--- src/rtl/timer_sequencer_pkg.sv ---
// ---------------------------------------------------------------------------
// timer_pkg
// Shared types and constants for the timer sequencer slice.
//   TIMER_WIDTH   : default counter/period width
//   timer_state_t : sequencer FSM states (IDLE, RUN, DONE)
// ---------------------------------------------------------------------------
package timer_pkg;

    localparam int TIMER_WIDTH = 8;

    typedef enum logic [1:0] {
        IDLE = 2'd0,
        RUN  = 2'd1,
        DONE = 2'd2
    } timer_state_t;

endpackage

--- src/rtl/timer_sequencer_if.sv ---
// ---------------------------------------------------------------------------
// timer_sequencer_if
// Command/status bundle between control logic and the timer sequencer.
// Signal directions are named from the sequencer's point of view.
//   start_i  : single-cycle (re)start command
//   stop_i   : single-cycle abort command
//   mode_i   : 0 = one-shot, 1 = periodic (sampled on start)
//   period_i : terminal count (sampled on start)
//   count_o  : current counter value
//   busy_o   : high while running
//   tick_o   : one-cycle pulse per terminal count
//   done_o   : sticky one-shot completion flag
// Modports: master = control logic, slave = sequencer.
// ---------------------------------------------------------------------------
interface timer_sequencer_if
    import timer_pkg::*;
#(
    parameter int WIDTH = TIMER_WIDTH
) ();

    logic             start_i;
    logic             stop_i;
    logic             mode_i;
    logic [WIDTH-1:0] period_i;
    logic [WIDTH-1:0] count_o;
    logic             busy_o;
    logic             tick_o;
    logic             done_o;

    modport master (
        output start_i, stop_i, mode_i, period_i,
        input  count_o, busy_o, tick_o, done_o
    );

    modport slave (
        input  start_i, stop_i, mode_i, period_i,
        output count_o, busy_o, tick_o, done_o
    );

endinterface

--- src/rtl/timer_sequencer_count_core.sv ---
// ---------------------------------------------------------------------------
// count_core
// Plain WIDTH-bit up-counter with synchronous clear and async active-low
// reset. Clear wins over enable.
//   clk     : rising-edge clock
//   rst_n   : asynchronous active-low reset
//   en_i    : increment enable
//   clr_i   : synchronous clear to zero
//   count_o : registered counter value
// ---------------------------------------------------------------------------
module count_core
    import timer_pkg::*;
#(
    parameter int WIDTH = TIMER_WIDTH
) (
    input  logic             clk,
    input  logic             rst_n,
    input  logic             en_i,
    input  logic             clr_i,
    output logic [WIDTH-1:0] count_o
);

    logic [WIDTH-1:0] count_q;
    logic [WIDTH-1:0] count_d;

    // Next count: clear takes priority, otherwise step when enabled.
    always_comb begin
        count_d = count_q;
        if (clr_i) begin
            count_d = '0;
        end else if (en_i) begin
            count_d = count_q + 1'b1;
        end
    end

    // Counter register.
    always_ff @(posedge clk or negedge rst_n) begin
        if (!rst_n) begin
            count_q <= '0;
        end else begin
            count_q <= count_d;
        end
    end

    assign count_o = count_q;

endmodule

--- src/rtl/timer_sequencer.sv ---
// ---------------------------------------------------------------------------
// timer_sequencer
// Runs a shared up-counter as a programmable one-shot or periodic timer.
// Latches period/mode on start, emits a registered tick at each terminal
// count and a sticky done when a one-shot completes.
//   clk   : rising-edge clock
//   rst_n : asynchronous active-low reset
//   bus   : timer_sequencer_if.slave (commands in, count/status out)
// ---------------------------------------------------------------------------
module timer_sequencer
    import timer_pkg::*;
#(
    parameter int WIDTH = TIMER_WIDTH
) (
    input  logic               clk,
    input  logic               rst_n,
    timer_sequencer_if.slave   bus
);

    timer_state_t     state_q, state_d;
    logic [WIDTH-1:0] period_q, period_d;
    logic             mode_q, mode_d;
    logic             tick_q, tick_d;
    logic             done_q, done_d;

    logic [WIDTH-1:0] countVal;
    logic             countEn;
    logic             countClr;
    logic             termCount;
    logic             acceptStart;

    // Stop outranks start, so a simultaneous pair never counts as a start.
    assign acceptStart = bus.start_i && !bus.stop_i;
    assign termCount   = (state_q == RUN) && (countVal == period_q);

    count_core #(
        .WIDTH (WIDTH)
    ) u_count_core (
        .clk     (clk),
        .rst_n   (rst_n),
        .en_i    (countEn),
        .clr_i   (countClr),
        .count_o (countVal)
    );

    // State register.
    always_ff @(posedge clk or negedge rst_n) begin
        if (!rst_n) begin
            state_q <= IDLE;
        end else begin
            state_q <= state_d;
        end
    end

    // Next-state logic: stop, then start, then terminal-count handling.
    always_comb begin
        state_d = state_q;
        if (bus.stop_i) begin
            state_d = IDLE;
        end else if (bus.start_i) begin
            state_d = RUN;
        end else begin
            case (state_q)
                RUN:     if (termCount && !mode_q) state_d = DONE;
                default: state_d = state_q;
            endcase
        end
    end

    // Output/datapath control. In one-shot the counter simply stops at the
    // terminal count (no enable, no clear), which holds it at period_q.
    always_comb begin
        countEn  = 1'b0;
        countClr = 1'b0;
        tick_d   = 1'b0;
        done_d   = done_q;
        period_d = period_q;
        mode_d   = mode_q;
        if (bus.stop_i) begin
            countClr = 1'b1;
            done_d   = 1'b0;
        end else if (bus.start_i) begin
            countClr = 1'b1;
            done_d   = 1'b0;
        end else if (state_q == RUN) begin
            if (termCount) begin
                tick_d = 1'b1;
                if (mode_q) begin
                    countClr = 1'b1;
                end else begin
                    done_d = 1'b1;
                end
            end else begin
                countEn = 1'b1;
            end
        end else if (state_q == IDLE) begin
            countClr = 1'b1;
        end
        if (acceptStart) begin
            period_d = bus.period_i;
            mode_d   = bus.mode_i;
        end
    end

    // Latched configuration and registered status flags.
    always_ff @(posedge clk or negedge rst_n) begin
        if (!rst_n) begin
            period_q <= '0;
            mode_q   <= 1'b0;
            tick_q   <= 1'b0;
            done_q   <= 1'b0;
        end else begin
            period_q <= period_d;
            mode_q   <= mode_d;
            tick_q   <= tick_d;
            done_q   <= done_d;
        end
    end

    assign bus.count_o = countVal;
    assign bus.busy_o  = (state_q == RUN);
    assign bus.tick_o  = tick_q;
    assign bus.done_o  = done_q;

endmodule

--- src/flat_wrapper.sv ---
// flat-port wrapper written by rule: the top's interface ports become plain ports
module timer_sequencer_flat import timer_pkg::*;
#(
    parameter int WIDTH = TIMER_WIDTH
)
  (clk, rst_n, bus_start_i, bus_stop_i, bus_mode_i, bus_period_i, bus_count_o, bus_busy_o, bus_tick_o, bus_done_o);
  timer_sequencer_if #(.WIDTH(WIDTH)) bus_i ();
  input  logic clk;
  input  logic rst_n;
  input wire logic [$bits(bus_i.start_i)-1:0] bus_start_i;
  input wire logic [$bits(bus_i.stop_i)-1:0] bus_stop_i;
  input wire logic [$bits(bus_i.mode_i)-1:0] bus_mode_i;
  input wire logic [$bits(bus_i.period_i)-1:0] bus_period_i;
  output wire logic [$bits(bus_i.count_o)-1:0] bus_count_o;
  output wire logic [$bits(bus_i.busy_o)-1:0] bus_busy_o;
  output wire logic [$bits(bus_i.tick_o)-1:0] bus_tick_o;
  output wire logic [$bits(bus_i.done_o)-1:0] bus_done_o;
  assign bus_i.start_i = bus_start_i;
  assign bus_i.stop_i = bus_stop_i;
  assign bus_i.mode_i = bus_mode_i;
  assign bus_i.period_i = bus_period_i;
  assign bus_count_o = bus_i.count_o;
  assign bus_busy_o = bus_i.busy_o;
  assign bus_tick_o = bus_i.tick_o;
  assign bus_done_o = bus_i.done_o;
  timer_sequencer #(.WIDTH(WIDTH)) u_core (.clk(clk), .rst_n(rst_n), .bus(bus_i));
endmodule
--- config.mk ---
export PLATFORM = asap7
export DESIGN_NAME = timer_sequencer_flat
export DESIGN_NICKNAME = d
export VERILOG_FILES = /design/src/rtl/timer_sequencer_pkg.sv /design/src/rtl/timer_sequencer_if.sv /design/src/rtl/timer_sequencer_count_core.sv /design/src/rtl/timer_sequencer.sv /design/src/flat_wrapper.sv
export SDC_FILE = /design/constraint.sdc
export NUM_CORES = 1
export LEC_CHECK = 0
export BUFFER_PORTS_ARGS = -buffer_cell BUFx2_ASAP7_75t_R
export CORE_AREA = 2 2 8 8.2
export CORNER = BC
export DETAILED_ROUTE_END_ITERATION = 8
export DIE_AREA = 0 0 10 10.2
export PLACE_DENSITY = 0.71
export RECOVER_POWER = 100
export SYNTH_ARGS = -nofsm -noshare
export SYNTH_HDL_FRONTEND = slang
export SYNTH_SLANG_ARGS = --single-unit
export TNS_END_PERCENT = 5
--- constraint.sdc ---
# times in ps, capacitances in fF
create_clock -name clk -period 246 [get_ports clk]
set_clock_uncertainty 15 [all_clocks]
set_input_delay 24.6 -clock clk [delete_from_list [all_inputs] [get_ports clk]]
set_output_delay 24.6 -clock clk [all_outputs]
set_load 0.5 [all_outputs]
# [After elaboration in Yosys (flattened, before gate mapping)]
# Cells that the tools add are included.
[totals] mem_bits_ro=0 n_memories=0 ramBits=0 output_inout_bits=11 latchBits=0 elab_cells=47 reg_bits=21 input_bits=13
[op_classes] mux=25 shift=0 add_sub_neg=1 n_eq_ne=3 n_reduce_logical=12 mul=0 magnitude_cmp=0 div=0 bitwise=0
[op_table] op="$mux 1" n=19
[op_table] op="$mux 8" n=2
[op_table] op="$reduce_bool 3->1" n=3
[op_table] op="$add 8x1->8 const B" n=1
[op_table] op="$eq 8x8->1" n=1
[op_table] op="$mux 2" n=4
[op_table] op="$logic_and 1x1->1" n=3
[op_table] op="$ne 3x3->1 const B" n=1
[op_table] op="$reduce_and 3->1" n=1
[op_table] op="$eq 2x1->1 const B" n=1
[op_table] op="$logic_not 1->1" n=2
[op_table] op="$logic_not 2->1" n=1
[op_table] op="$reduce_and 2->1" n=1
[op_table] op="$reduce_bool 2->1" n=1

# [Longest topological paths before layout]
# Gate-level depths: netlist (run 1).
[depth] ltp_word=8 mapped_depth=7 mapped_depth_nobuf=5

# [Cells and area by module]
# Synthesis (run 1) repeated with hierarchy kept, for this count alone.
[hier_totals] cells_unflattened=134 area_unflattened_um2=18.998
[by_module_without_submodules] mod="timer_sequencer" cells_each=80 area_per_inst_um2=11.722 instances=1 seq_area_each_um2=4.549
[by_module_without_submodules] mod="count_core" cells_each=54 area_per_inst_um2=7.275 instances=1 seq_area_each_um2=3.033

# [Worst setup path before layout (run 1)]
# No wires, ideal clock.
[synth_path] kind="register to register" start="register u_core.u_count_core.count_q[5], in the netlist u_core.u_count_core.count_o[5]" end="register u_core.u_count_core.count_q[0], in the netlist u_core.u_count_core.count_o[0]" arrival_ps=192.7 path_stages_with_launch=6 path_buffers=0 setup_ps=6.2 path_slack_ps=32.1 required_time_ps=224.8 period_less_slack_ps=213.9 cell_sequence="DFFASRHQNx1 > XNOR2x2 > AND4x2 > AND2x4 > AOI221x1 > OA211x2"
[synth_between] elab_chain_len=7 elab_cells_between_ends=12 classes_between="eq/ne: 1; mux: 9; reduce/logical: 2"
[synth_lines] element="start: declaration" line_no="timer_sequencer_count_core.sv:23" source="logic [WIDTH-1:0] count_q;"
[synth_lines] element="start signal: assignment" line_no="timer_sequencer_count_core.sv:41" source="count_q <= count_d;"
[synth_lines] element="$eq 8x8->1 *" line_no="timer_sequencer.sv:34" source="assign termCount = (state_q == RUN) && (countVal == period_q);"
[synth_lines] element="$logic_and 1x1->1 *" line_no="timer_sequencer.sv:34"
[synth_lines] element="$mux 1" line_no="timer_sequencer.sv:86" source="if (termCount) begin"
[synth_lines] element="$mux 1" line_no="timer_sequencer.sv:85" source="end else if (state_q == RUN) begin"
[synth_lines] element="$mux 1" line_no="timer_sequencer.sv:82" source="end else if (bus.start_i) begin"
[synth_lines] element="$mux 1" line_no="timer_sequencer.sv:79" source="if (bus.stop_i) begin"
[synth_lines] element="$mux 8 or $reduce_bool 2->1 (tied branches)"
# Mark *: on every way between the ends. The rest lies on a longest branch, timed or not.
# A chain may end at the register's enable or synchronous reset.

# [Final worst setup path (run 1)]
[layout_path] start="register u_core.u_count_core.count_q[1], in the netlist u_core.u_count_core.count_o[1]" end="register u_core.u_count_core.count_q[4], in the netlist u_core.u_count_core.count_o[4]"
[layout_between] elab_chain_len=7 elab_cells_between_ends=14 classes_between="add/sub: 1; eq/ne: 1; mux: 10; reduce/logical: 2"
[layout_lines] element="$eq 8x8->1" line_no="timer_sequencer.sv:34"
[layout_lines] element="$logic_and 1x1->1" line_no="timer_sequencer.sv:34"
[layout_lines] element="$mux 1" line_no="timer_sequencer.sv:86"
[layout_lines] element="$mux 1" line_no="timer_sequencer.sv:85"
[layout_lines] element="$mux 1" line_no="timer_sequencer.sv:82"
[layout_lines] element="$mux 1" line_no="timer_sequencer.sv:79"
[layout_lines] element="$mux 8 or $reduce_bool 2->1 (tied branches)"
# Parallel ways exist; a longest one is shown, timed or not. The select of a mux whose other input is x is not followed.

==> results of run 1 <==
[placed cells by master (no fill, tap or decap), drive strengths merged]
cell / instances
AND2: 5
AND3: 2
AND4: 3
AO21: 11
AOI21: 1
AOI211: 1
AOI221: 1
BUF: 54
DFFASRHQN: 20
INV: 14
NAND2: 2
NOR2: 10
OA21: 1
OA211: 5
OAI21: 5
OR2: 2
OR3: 7
OR4: 1
TIEHI: 20
XNOR2: 9
[per-stage QoR]
stage	std cells	util (%)	hold slack (ps)	total power, mW
2_1_floorplan	123	-	-7.30	0.140
3_3_place_gp	190	55.0	19.7	0.150
3_5_place_dp	190	55.0	19.8	0.150
4_1_cts	218	61.1	0.212	0.231
5_1_grt	218	61.0	0.489	0.238
6_report	218	61.0	0.181	0.231
[critical path, stage by stage, from the launching register on]
cell and delay, ps:
DFFASRHQNx1 60, XNOR2x2 26, AND4x1 29, AND2x4 16
AOI221x1 32, OA211x2 46
[power breakdown]
group          switching [mW]  leakage, nW  internal, mW
combinational          0.0247         7.95        0.0316
clock                  0.0403        0.283        0.0349
sequential            0.00802         2.14        0.0912
[metal layers]
metal	global-route usage (%)	part of all wire (%)	vias to the layer above
M7	0	0	-
M6	0	0	0
M5	1.81	4.4	0
M4	1.67	7.2	17
M3	8.52	49	54
M2	8.27	39	611
M1	-	-	462
[cell type report]
type	instances	area (um2)
fill	209	13.8
sequential	20	7.58
tap	44	1.28
multi-input combinational	66	7.12
inverter	14	0.612
timing repair buffer	50	3.65
clock buffer	4	0.394
tie	20	0.875
[worst paths after layout]
| path | startpoint | endpoint | slack, ps | cells past startpoint |
|---|---|---|---|---|
| min | rst_n | u_core.u_count_core.count_o[2] | 0.2 | 3 |
| max | u_core.u_count_core.count_o[1] | u_core.u_count_core.count_o[4] | 17 | 5 |
| min in group clk | bus_stop_i | u_core.state_q[0] | 1 | 4 |
| max in group asynchronous | rst_n | u_core.bus.tick_o | 197 | 3 |
| min reg2reg | u_core.period_q[4] | u_core.period_q[4] | 41 | 2 |
| max reg2reg | u_core.u_count_core.count_o[1] | u_core.u_count_core.count_o[4] | 17 | 5 |
[sequential cells by signal, indices dropped and copies added (netlist names)]
| register | cells |
|---|---|
| u_core.bus.done_o | 1 |
| u_core.bus.tick_o | 1 |
| u_core.mode_q | 1 |
| u_core.period_q | 8 |
| u_core.state_q | 1 |
| u_core.u_count_core.count_o | 8 |
[kinds of logic after synthesis]
group / Yosys count / synth area share, %
simple gates: 32 / 18.7
compound gates: 25 / 17.4
flops: 20 / 48.5
buf+inv: 17 / 5.78
xor+xnor: 9 / 9.32
other cells: 1 / 0.280
==> flow_metrics.env, run 1 <==
export IMPL_status="complete, no violations"
export IMPL_finalCritPeriodShare_pct=93.0
export IMPL_drcViolationCount=0
export IMPL_m3_wirelength_um=157
export IMPL_syn_area_um2=15.6
export IMPL_startpoint_type="register"
export IMPL_die_height_um=10.2
export IMPL_grt_start_max_net_pins=21
export IMPL_worstPathRequired_ps=263
export IMPL_cp_max_fo=9
export IMPL_setup_tns_ps=0
export IMPL_viasPerCell=5.25
export IMPL_hold_path_class="in2async"
export IMPL_routabilityCongestion=0.477
export IMPL_synthCells=104
export IMPL_drtAntennaViolNets=0
export IMPL_slew_headroom_pct=78.6
export IMPL_io_buffers=23
export IMPL_nNetsFinal=188
export IMPL_grt_remaining_overflow=0
export IMPL_post_route_min_period_ps=229
export IMPL_synth_top_cell_area_share_pct=48.5
export IMPL_clock_sinks=20
export IMPL_worstSetupPathType="reg2reg"
export IMPL_drt_iter0_drc=20
export IMPL_layout_drive_gt1_share_pct=43.7
export IMPL_initial_core_util_pct=44.3
export IMPL_die_area_um2=102
export IMPL_powerDensity_nw_per_um2=10700
export IMPL_slew_viol_final=0
export IMPL_yosysTopAreaCell="DFFASRHQNx1"
export IMPL_async_flop_share_pct=100
export IMPL_fp_dieW_um=10
export IMPL_cts_tree="done"
export IMPL_cts_resized=0
export IMPL_cp_arrival_ps=245
export IMPL_synth_seq_cells=20
export IMPL_dp_slack_ps=23.2
export IMPL_fmaxAchievable_mhz=4370
export IMPL_synthTopCellsByArea="DFFASRHQNx1, XNOR2x2, AO21x1"
export IMPL_cts_setup_buffers=0
export IMPL_area_growth_pct=37.5
export IMPL_cap_viol_max_count=0
export IMPL_cts_buffers=3
export IMPL_synth_common_cells="DFFASRHQNx1, INVx1, AO21x1, NOR2x1, XNOR2x2"
export IMPL_endpoint_kind="register"
export IMPL_synthDistinctLibCells=24
export IMPL_wl_um=321
export IMPL_insertion_delay_ps=36
export IMPL_synth_warnings=1
export IMPL_ys_flop_type="DFFASRHQNx1"
export IMPL_p_leak_nw=10.4
export IMPL_rsz0062_at_grt="false"
export IMPL_place_area_um2=19.4
export IMPL_ios=24
export IMPL_drt_pass1_iter_count=2
export IMPL_num_antenna_cells=0
export IMPL_wl_m4_um=23
export IMPL_cts_htree_levels=1
export IMPL_wl_per_cell_um=1.47
export IMPL_synth_avg_cell_area_um2=0.150
export IMPL_num_vias=1144
export IMPL_finalSetupViolCount=0
export IMPL_rows=22
export IMPL_drt_m2_wl_um=126
export IMPL_hpwl_um=237
export IMPL_clockBufferDepth=2
export IMPL_worst_pin_slew_ps=68.5
export IMPL_design_area_um2=21.5
export IMPL_grt_util_all_layers_pct=4.17
export IMPL_synth_most_common_cell="DFFASRHQNx1"
export IMPL_layout_setup_ws_ps=17.3
export IMPL_grt_pass1_vias=1167
export IMPL_ys_seq_area_share_pct=48.5
export IMPL_core_um2=35.3
export IMPL_clkTransAtPathRegs_ps=27
export IMPL_hold_buffers=24
export IMPL_hold_viol_final=0
export IMPL_grt_pass1_wl_um=538
export IMPL_ir_worst_vdd_mv=2.71
export IMPL_cts_root_buf="BUFx2"
Note: power is estimated with default switching activity, not from simulation.
==> run 2: changes to the inputs <==
--- a/config.mk
+++ b/config.mk
@@ -10,6 +10,7 @@
 export CORNER = BC
 export DETAILED_ROUTE_END_ITERATION = 8
 export DIE_AREA = 0 0 10 10.2
+export HOLD_SLACK_MARGIN = 2.0
 export PLACE_DENSITY = 0.71
 export RECOVER_POWER = 100
 export SYNTH_ARGS = -nofsm -noshare
==> run 2 against run 1 <==
Net effect: core utilization is 0.41 points higher; total power is 0.13% higher; fmax hardly changed; setup slack better by 0.11 ps; global-route usage hardly changed; first-iteration DRC count stayed put; critical path type unchanged; critical endpoint unchanged; largest power group unchanged.
==> flow_metrics.env, run 2 (same netlist as run 1, synthesis figures left out) <==
export IMPL_cap_viol_max_count=0
export IMPL_num_antenna_cells=0
export IMPL_fmaxAchievable_mhz=4370
export IMPL_regArea_um2=7.58
export IMPL_cts_resized=0
export IMPL_clockBufferDepth=2
export IMPL_area_growth_pct=38.4
export IMPL_clkTransAtPathRegs_ps=26
export IMPL_placed_cells=190
export IMPL_drt_pass1_iter_count=2
export IMPL_wl_per_cell_um=1.47
export IMPL_cts_htree_levels=1
export IMPL_hold_viol_final=0
export IMPL_grt_pass1_wl_um=544
export IMPL_cp_arrival_ps=245
export IMPL_most_common_layout_cells="BUFx2, DFFASRHQNx1, TIEHIx1, INVx1, AO21x1"
export IMPL_die_height_um=10.2
export IMPL_place_area_um2=19.4
export IMPL_drt_iter0_drc=20
export IMPL_layout_drive_gt1_share_pct=44.3
export IMPL_post_route_min_period_ps=229
export IMPL_rows=22
export IMPL_pwr_share_seq_pct=42.9
export IMPL_layout_setup_ws_ps=17.4
export IMPL_multiInputGateArea_um2=7.12
export IMPL_cp_max_fo=9
export IMPL_design_area_um2=21.7
export IMPL_hold_path_class="in2reg"
export IMPL_core_um2=35.3
export IMPL_fin_cells=220
export IMPL_fin_util_pct=61.4
export IMPL_slew_headroom_pct=78.7
export IMPL_viasPerCell=5.29
export IMPL_ios=24
export IMPL_hpwl_um=237
export IMPL_internal_power_mw=0.158
export IMPL_pwr_share_comb_pct=24.7
export IMPL_nNetsFinal=190
export IMPL_io_buffers=23
export IMPL_finalSetupViolCount=0
export IMPL_worstSetupPathType="reg2reg"
export IMPL_grt_remaining_overflow=0
export IMPL_startpoint_type="register"
export IMPL_routabilityCongestion=0.477
export IMPL_endpoint_kind="register"
export IMPL_drcViolationCount=0
export IMPL_num_vias=1164
export IMPL_wl_um=323
export IMPL_worstPathRequired_ps=263
export IMPL_cts_root_buf="BUFx2"
export IMPL_slew_viol_final=0
export IMPL_clock_sinks=20
export IMPL_die_area_um2=102
export IMPL_worst_pin_slew_ps=68.3
export IMPL_n_fill_cell=205
export IMPL_drtAntennaViolNets=0
export IMPL_p_switching_mw=0.0728
export IMPL_powerDensity_nw_per_um2=10700
export IMPL_rsz0062_at_grt="false"
export IMPL_dp_slack_ps=23.2
export IMPL_clockPowerShare_pct=32.3
export IMPL_finalCritPeriodShare_pct=92.9
export IMPL_status="complete, no violations"
export IMPL_final_common_cell="BUFx2"
export IMPL_setup_tns_ps=0
export IMPL_grt_util_all_layers_pct=4.20
export IMPL_insertion_delay_ps=35
export IMPL_grt_start_max_net_pins=21
export IMPL_grt_pass1_vias=1182
export IMPL_fp_dieW_um=10
export IMPL_p_leak_nw=10.5
export IMPL_initial_core_util_pct=44.3
export IMPL_cts_tree="done"
export IMPL_cts_buffers=3
export IMPL_ir_worst_vdd_mv=2.69
export IMPL_p_sw_share_pct=31.5
[run 2: routing by layer]
metal / GRT usage (%) / routed length [um]
M2: 8.41 / 123
M4: 1.67 / 26
M7: 0 / 0
M5: 1.93 / 15
M3: 8.46 / 158
M6: 0 / 0
[run 2: area by class of cell]
class	count	area share [%]
Tap cell	44	5.93
Tie cell	20	4.04
Sequential cell	20	35.0
Timing Repair Buffer	52	17.5
Clock buffer	4	1.82
Multi-Input combinational cell	66	32.9
Inverter	14	2.83
[run 2: critical path, cell delays in order (launching register included)]
cell         delay, ps
DFFASRHQNx1         60
XNOR2x2             26
AND4x1              29
AND2x4              16
AOI221x1            32
OA211x2             46
[run 2: timing repair]
action	in CTS	in global routing
hold buffers	25	1
hold endpoints to repair	31	3
setup buffers	0	0
[run 2: path summary, 6_finish.rpt]
check / start / to / slack (ps) / depth (start not counted)
max: u_core.u_count_core.count_o[1] / u_core.u_count_core.count_o[4] / 17 / 5
min: bus_mode_i / u_core.mode_q / 7 / 4
max reg2reg: u_core.u_count_core.count_o[1] / u_core.u_count_core.count_o[4] / 17 / 5
min reg2reg: u_core.period_q[3] / u_core.period_q[3] / 41 / 2
max in group asynchronous: rst_n / u_core.bus.tick_o / 185 / 4
min in group asynchronous: rst_n / u_core.u_count_core.count_o[2] / 12 / 4
[run 2: per-stage QoR]
| stage | hold slack [ps] | power, mW |
|---|---|---|
| floorplan | -7.30 | 0.140 |
| global placement | 19.7 | 0.150 |
| detailed placement | 19.8 | 0.150 |
| CTS | 2.68 | 0.231 |
| global route | 6.10 | 0.239 |
| finish | 7.41 | 0.231 |
[run 2: power by group through the flow]
stage               logic, mW  registers [mW]  clock network [mW]
floorplan              0.0387           0.101                   0
global placement       0.0478           0.102                   0
detailed placement     0.0485           0.102                   0
CTS                    0.0569          0.0994              0.0752
global route           0.0601          0.0999              0.0788
finish                 0.0571          0.0992              0.0747
==> run 3: changes to the inputs <==
--- a/config.mk
+++ b/config.mk
@@ -5,13 +5,14 @@
 export SDC_FILE = /design/constraint.sdc
 export NUM_CORES = 1
 export LEC_CHECK = 0
+export ABC_AREA = 1
 export BUFFER_PORTS_ARGS = -buffer_cell BUFx2_ASAP7_75t_R
-export CORE_AREA = 2 2 8 8.2
+export CORE_AREA = 2 2 8.7 8.9
 export CORNER = BC
 export DETAILED_ROUTE_END_ITERATION = 8
-export DIE_AREA = 0 0 10 10.2
+export DIE_AREA = 0 0 10.7 10.9
 export HOLD_SLACK_MARGIN = 2.0
-export PLACE_DENSITY = 0.71
+export PLACE_DENSITY = 0.7
 export RECOVER_POWER = 100
 export SYNTH_ARGS = -nofsm -noshare
 export SYNTH_HDL_FRONTEND = slang
==> run 3 against run 2 <==
Net effect: worst hold slack worse by 6.0 ps; routed wire length rose by 14%; cell area is 16% higher; core utilization down 3.0 points; clock power fell by 0.7%; total power increased by 11%; global-route usage is 0.053 points lower; non-clock buffer count down 7; combinational power increased by 38%; first-iteration DRC count fell by 55%.
==> flow_metrics.env, run 3 <==
export IMPL_startpoint_type="register"
export IMPL_drt_m2_wl_um=129
export IMPL_num_antenna_cells=0
export IMPL_hold_path_class="in2async"
export IMPL_endpoint_kind="register"
export IMPL_wl_um=368
export IMPL_critPathMostFrequentCell="NAND2x1"
export IMPL_cp_max_fo=8
export IMPL_drt_pass1_iter_count=2
export IMPL_drt_iter0_drc=9
export IMPL_cp_num_buf_inv=0
export IMPL_cts_root_buf="BUFx2"
export IMPL_num_vias=1293
export IMPL_worstSetupPathType="reg2reg"
export IMPL_crit_family="simple AND/OR/NAND/NOR gates"
export IMPL_clkTransAtPathRegs_ps=26
export IMPL_synth_seq_cells=20
export IMPL_worst_pin_slew_ps=67.5
export IMPL_ir_worst_vdd_mv=2.88
export IMPL_yosysTopAreaCell="DFFASRHQNx1"
export IMPL_cap_viol_max_count=0
export IMPL_initial_core_util_pct=45.2
export IMPL_place_area_um2=23.3
export IMPL_slew_viol_final=0
export IMPL_wl_per_cell_um=1.47
export IMPL_hold_viol_final=0
export IMPL_routabilityCongestion=0.515
export IMPL_clockPowerShare_pct=29.0
export IMPL_status="complete, no violations"
export IMPL_ys_flop_type="DFFASRHQNx1"
export IMPL_fin_util_pct=58.4
export IMPL_drcViolationCount=0
export IMPL_grt_start_max_net_pins=21
export IMPL_viasPerCell=5.15
export IMPL_synthDistinctLibCells=21
export IMPL_clock_sinks=20
export IMPL_fin_cells=251
export IMPL_max_stage_delay_ps=62
export IMPL_cp_arrival_ps=230
export IMPL_synthCells=136
export IMPL_grt_pass1_wl_um=629
export IMPL_internal_power_mw=0.167
export IMPL_cp_slowest_cell="DFFASRHQNx1"
export IMPL_final_common_cell="BUFx2"
export IMPL_pwr_share_comb_pct=30.7
export IMPL_p_sw_share_pct=34.8
export IMPL_fp_dieW_um=10.7
export IMPL_crit_path_cell_trace="XNOR2x2 -> NAND2x1 -> NOR2x1 -> AOI21x1 -> NAND2x1 -> AND2x2 -> NOR2x2"
export IMPL_cts_htree_levels=1
export IMPL_die_area_um2=117
export IMPL_clockBufferDepth=2
export IMPL_fmaxAchievable_mhz=4520
export IMPL_drtAntennaViolNets=0
export IMPL_synthTopCellsByArea="DFFASRHQNx1, NOR2x1, NOR2x2"
export IMPL_layout_drive_gt1_share_pct=36.9
export IMPL_synth_warnings=1
export IMPL_setup_tns_ps=0
export IMPL_rows=24
export IMPL_grt_remaining_overflow=0
export IMPL_synth_common_cells="DFFASRHQNx1, NOR2x1, INVx1, NAND2x1"
export IMPL_most_common_layout_cells="BUFx2, NOR2x1, DFFASRHQNx1, TIEHIx1, INVx1"
export IMPL_pwr_share_seq_pct=40.3
export IMPL_slew_headroom_pct=78.9
export IMPL_synth_avg_cell_area_um2=0.143
export IMPL_wl_m4_um=23
export IMPL_post_route_min_period_ps=221
export IMPL_async_flop_share_pct=100
export IMPL_n_fill_cell=235
export IMPL_design_area_um2=25.1
export IMPL_cts_tree="done"
export IMPL_p_leak_nw=12.8
export IMPL_nNetsFinal=217
export IMPL_worstPathRequired_ps=255
export IMPL_grt_util_all_layers_pct=4.15
export IMPL_io_buffers=23
export IMPL_finalSetupViolCount=0
export IMPL_syn_area_um2=19.5
export IMPL_area_growth_pct=29.1
export IMPL_p_switching_mw=0.0892
export IMPL_finalCritPeriodShare_pct=90.0
export IMPL_ios=24
export IMPL_hpwl_um=295
export IMPL_rsz0062_at_grt="false"
export IMPL_cts_setup_buffers=0
export IMPL_grt_pass1_vias=1361
export IMPL_ys_seq_area_share_pct=39.0
export IMPL_m3_wirelength_um=201
export IMPL_insertion_delay_ps=34
export IMPL_core_um2=43.0
export IMPL_placed_cells=225
export IMPL_cts_buffers=3
export IMPL_die_height_um=10.9
export IMPL_synth_top_cell_area_share_pct=39.0
export IMPL_powerDensity_nw_per_um2=10200
==> run 3: layout make-up <==
class	instances	area, um2	area share (%)
tap	48	1.40	5.57
inverter	16	0.744	2.96
timing repair buffer	45	3.28	13.1
multi-input combinational	98	10.8	43.2
tie	20	0.875	3.48
clock buffer	4	0.394	1.57
sequential	20	7.58	30.2
==> run 3: routing by layer <==
layer  global-route usage, %  up-vias  share of wire (%)
M7                         0        -                  0
M6                         0        0                  0
M5                      1.39        0                3.8
M4                      1.37       17                6.3
M3                      9.08       52                 55
M2                      8.10      706                 35
M1                         -      518                  -
==> run 3: repair_timing <==
item                                   in CTS  in global routing
hold buffers                               22                  0
resized for setup                           0                  0
endpoints found under the hold margin      30                  0
==> run 3: cells by family after synthesis <==
kind of cell | Yosys count | synth area share, %
compound gates | 21 | 11.2
xor+xnor | 17 | 14.8
buf+inv | 17 | 4.19
flops | 20 | 39.0
other cells | 1 | 0.225
simple gates | 60 | 30.7
==> run 3: stage by stage <==
stage | total power [mW] | hold slack [ps] | setup WS, ps
after floorplan | 0.167 | -7.30 | 42.0
after global placement | 0.179 | 19.7 | 29.3
after detailed placement | 0.180 | 20.4 | 26.8
after CTS | 0.260 | 2.57 | 23.4
after global routing | 0.265 | 2.85 | 13.7
final | 0.256 | 1.40 | 24.5
==> run 3: final timing paths <==
| path | depth (start not counted) | slack (ps) | from | to |
|---|---|---|---|---|
| min | 3 | 1 | rst_n | u_core.period_q[1] |
| max reg2reg | 7 | 25 | u_core.u_count_core.count_o[0] | u_core.u_count_core.count_o[3] |
| min in group clk | 4 | 8 | bus_period_i[3] | u_core.period_q[3] |
| max in group asynchronous | 3 | 197 | rst_n | u_core.u_count_core.count_o[2] |
| max | 7 | 25 | u_core.u_count_core.count_o[0] | u_core.u_count_core.count_o[3] |
| min reg2reg | 2 | 41 | u_core.mode_q | u_core.state_q[0] |
==> run 3: power groups by stage <==
stage               combinational (mW)  sequential (mW)  clock, mW
CTS                             0.0810            0.104     0.0757
floorplan                       0.0622            0.105          0
detailed placement              0.0734            0.106          0
global route                    0.0827            0.104     0.0782
global placement                0.0726            0.106          0
finish                          0.0787            0.103     0.0742
==> run 3: worst reg2reg max path, stage delays in order (launching register included) <==
cell and delay (ps):
DFFASRHQNx1 62, XNOR2x2 33, NAND2x1 9, NOR2x1 10
AOI21x1 31, NAND2x1 20, AND2x2 23, NOR2x2 7
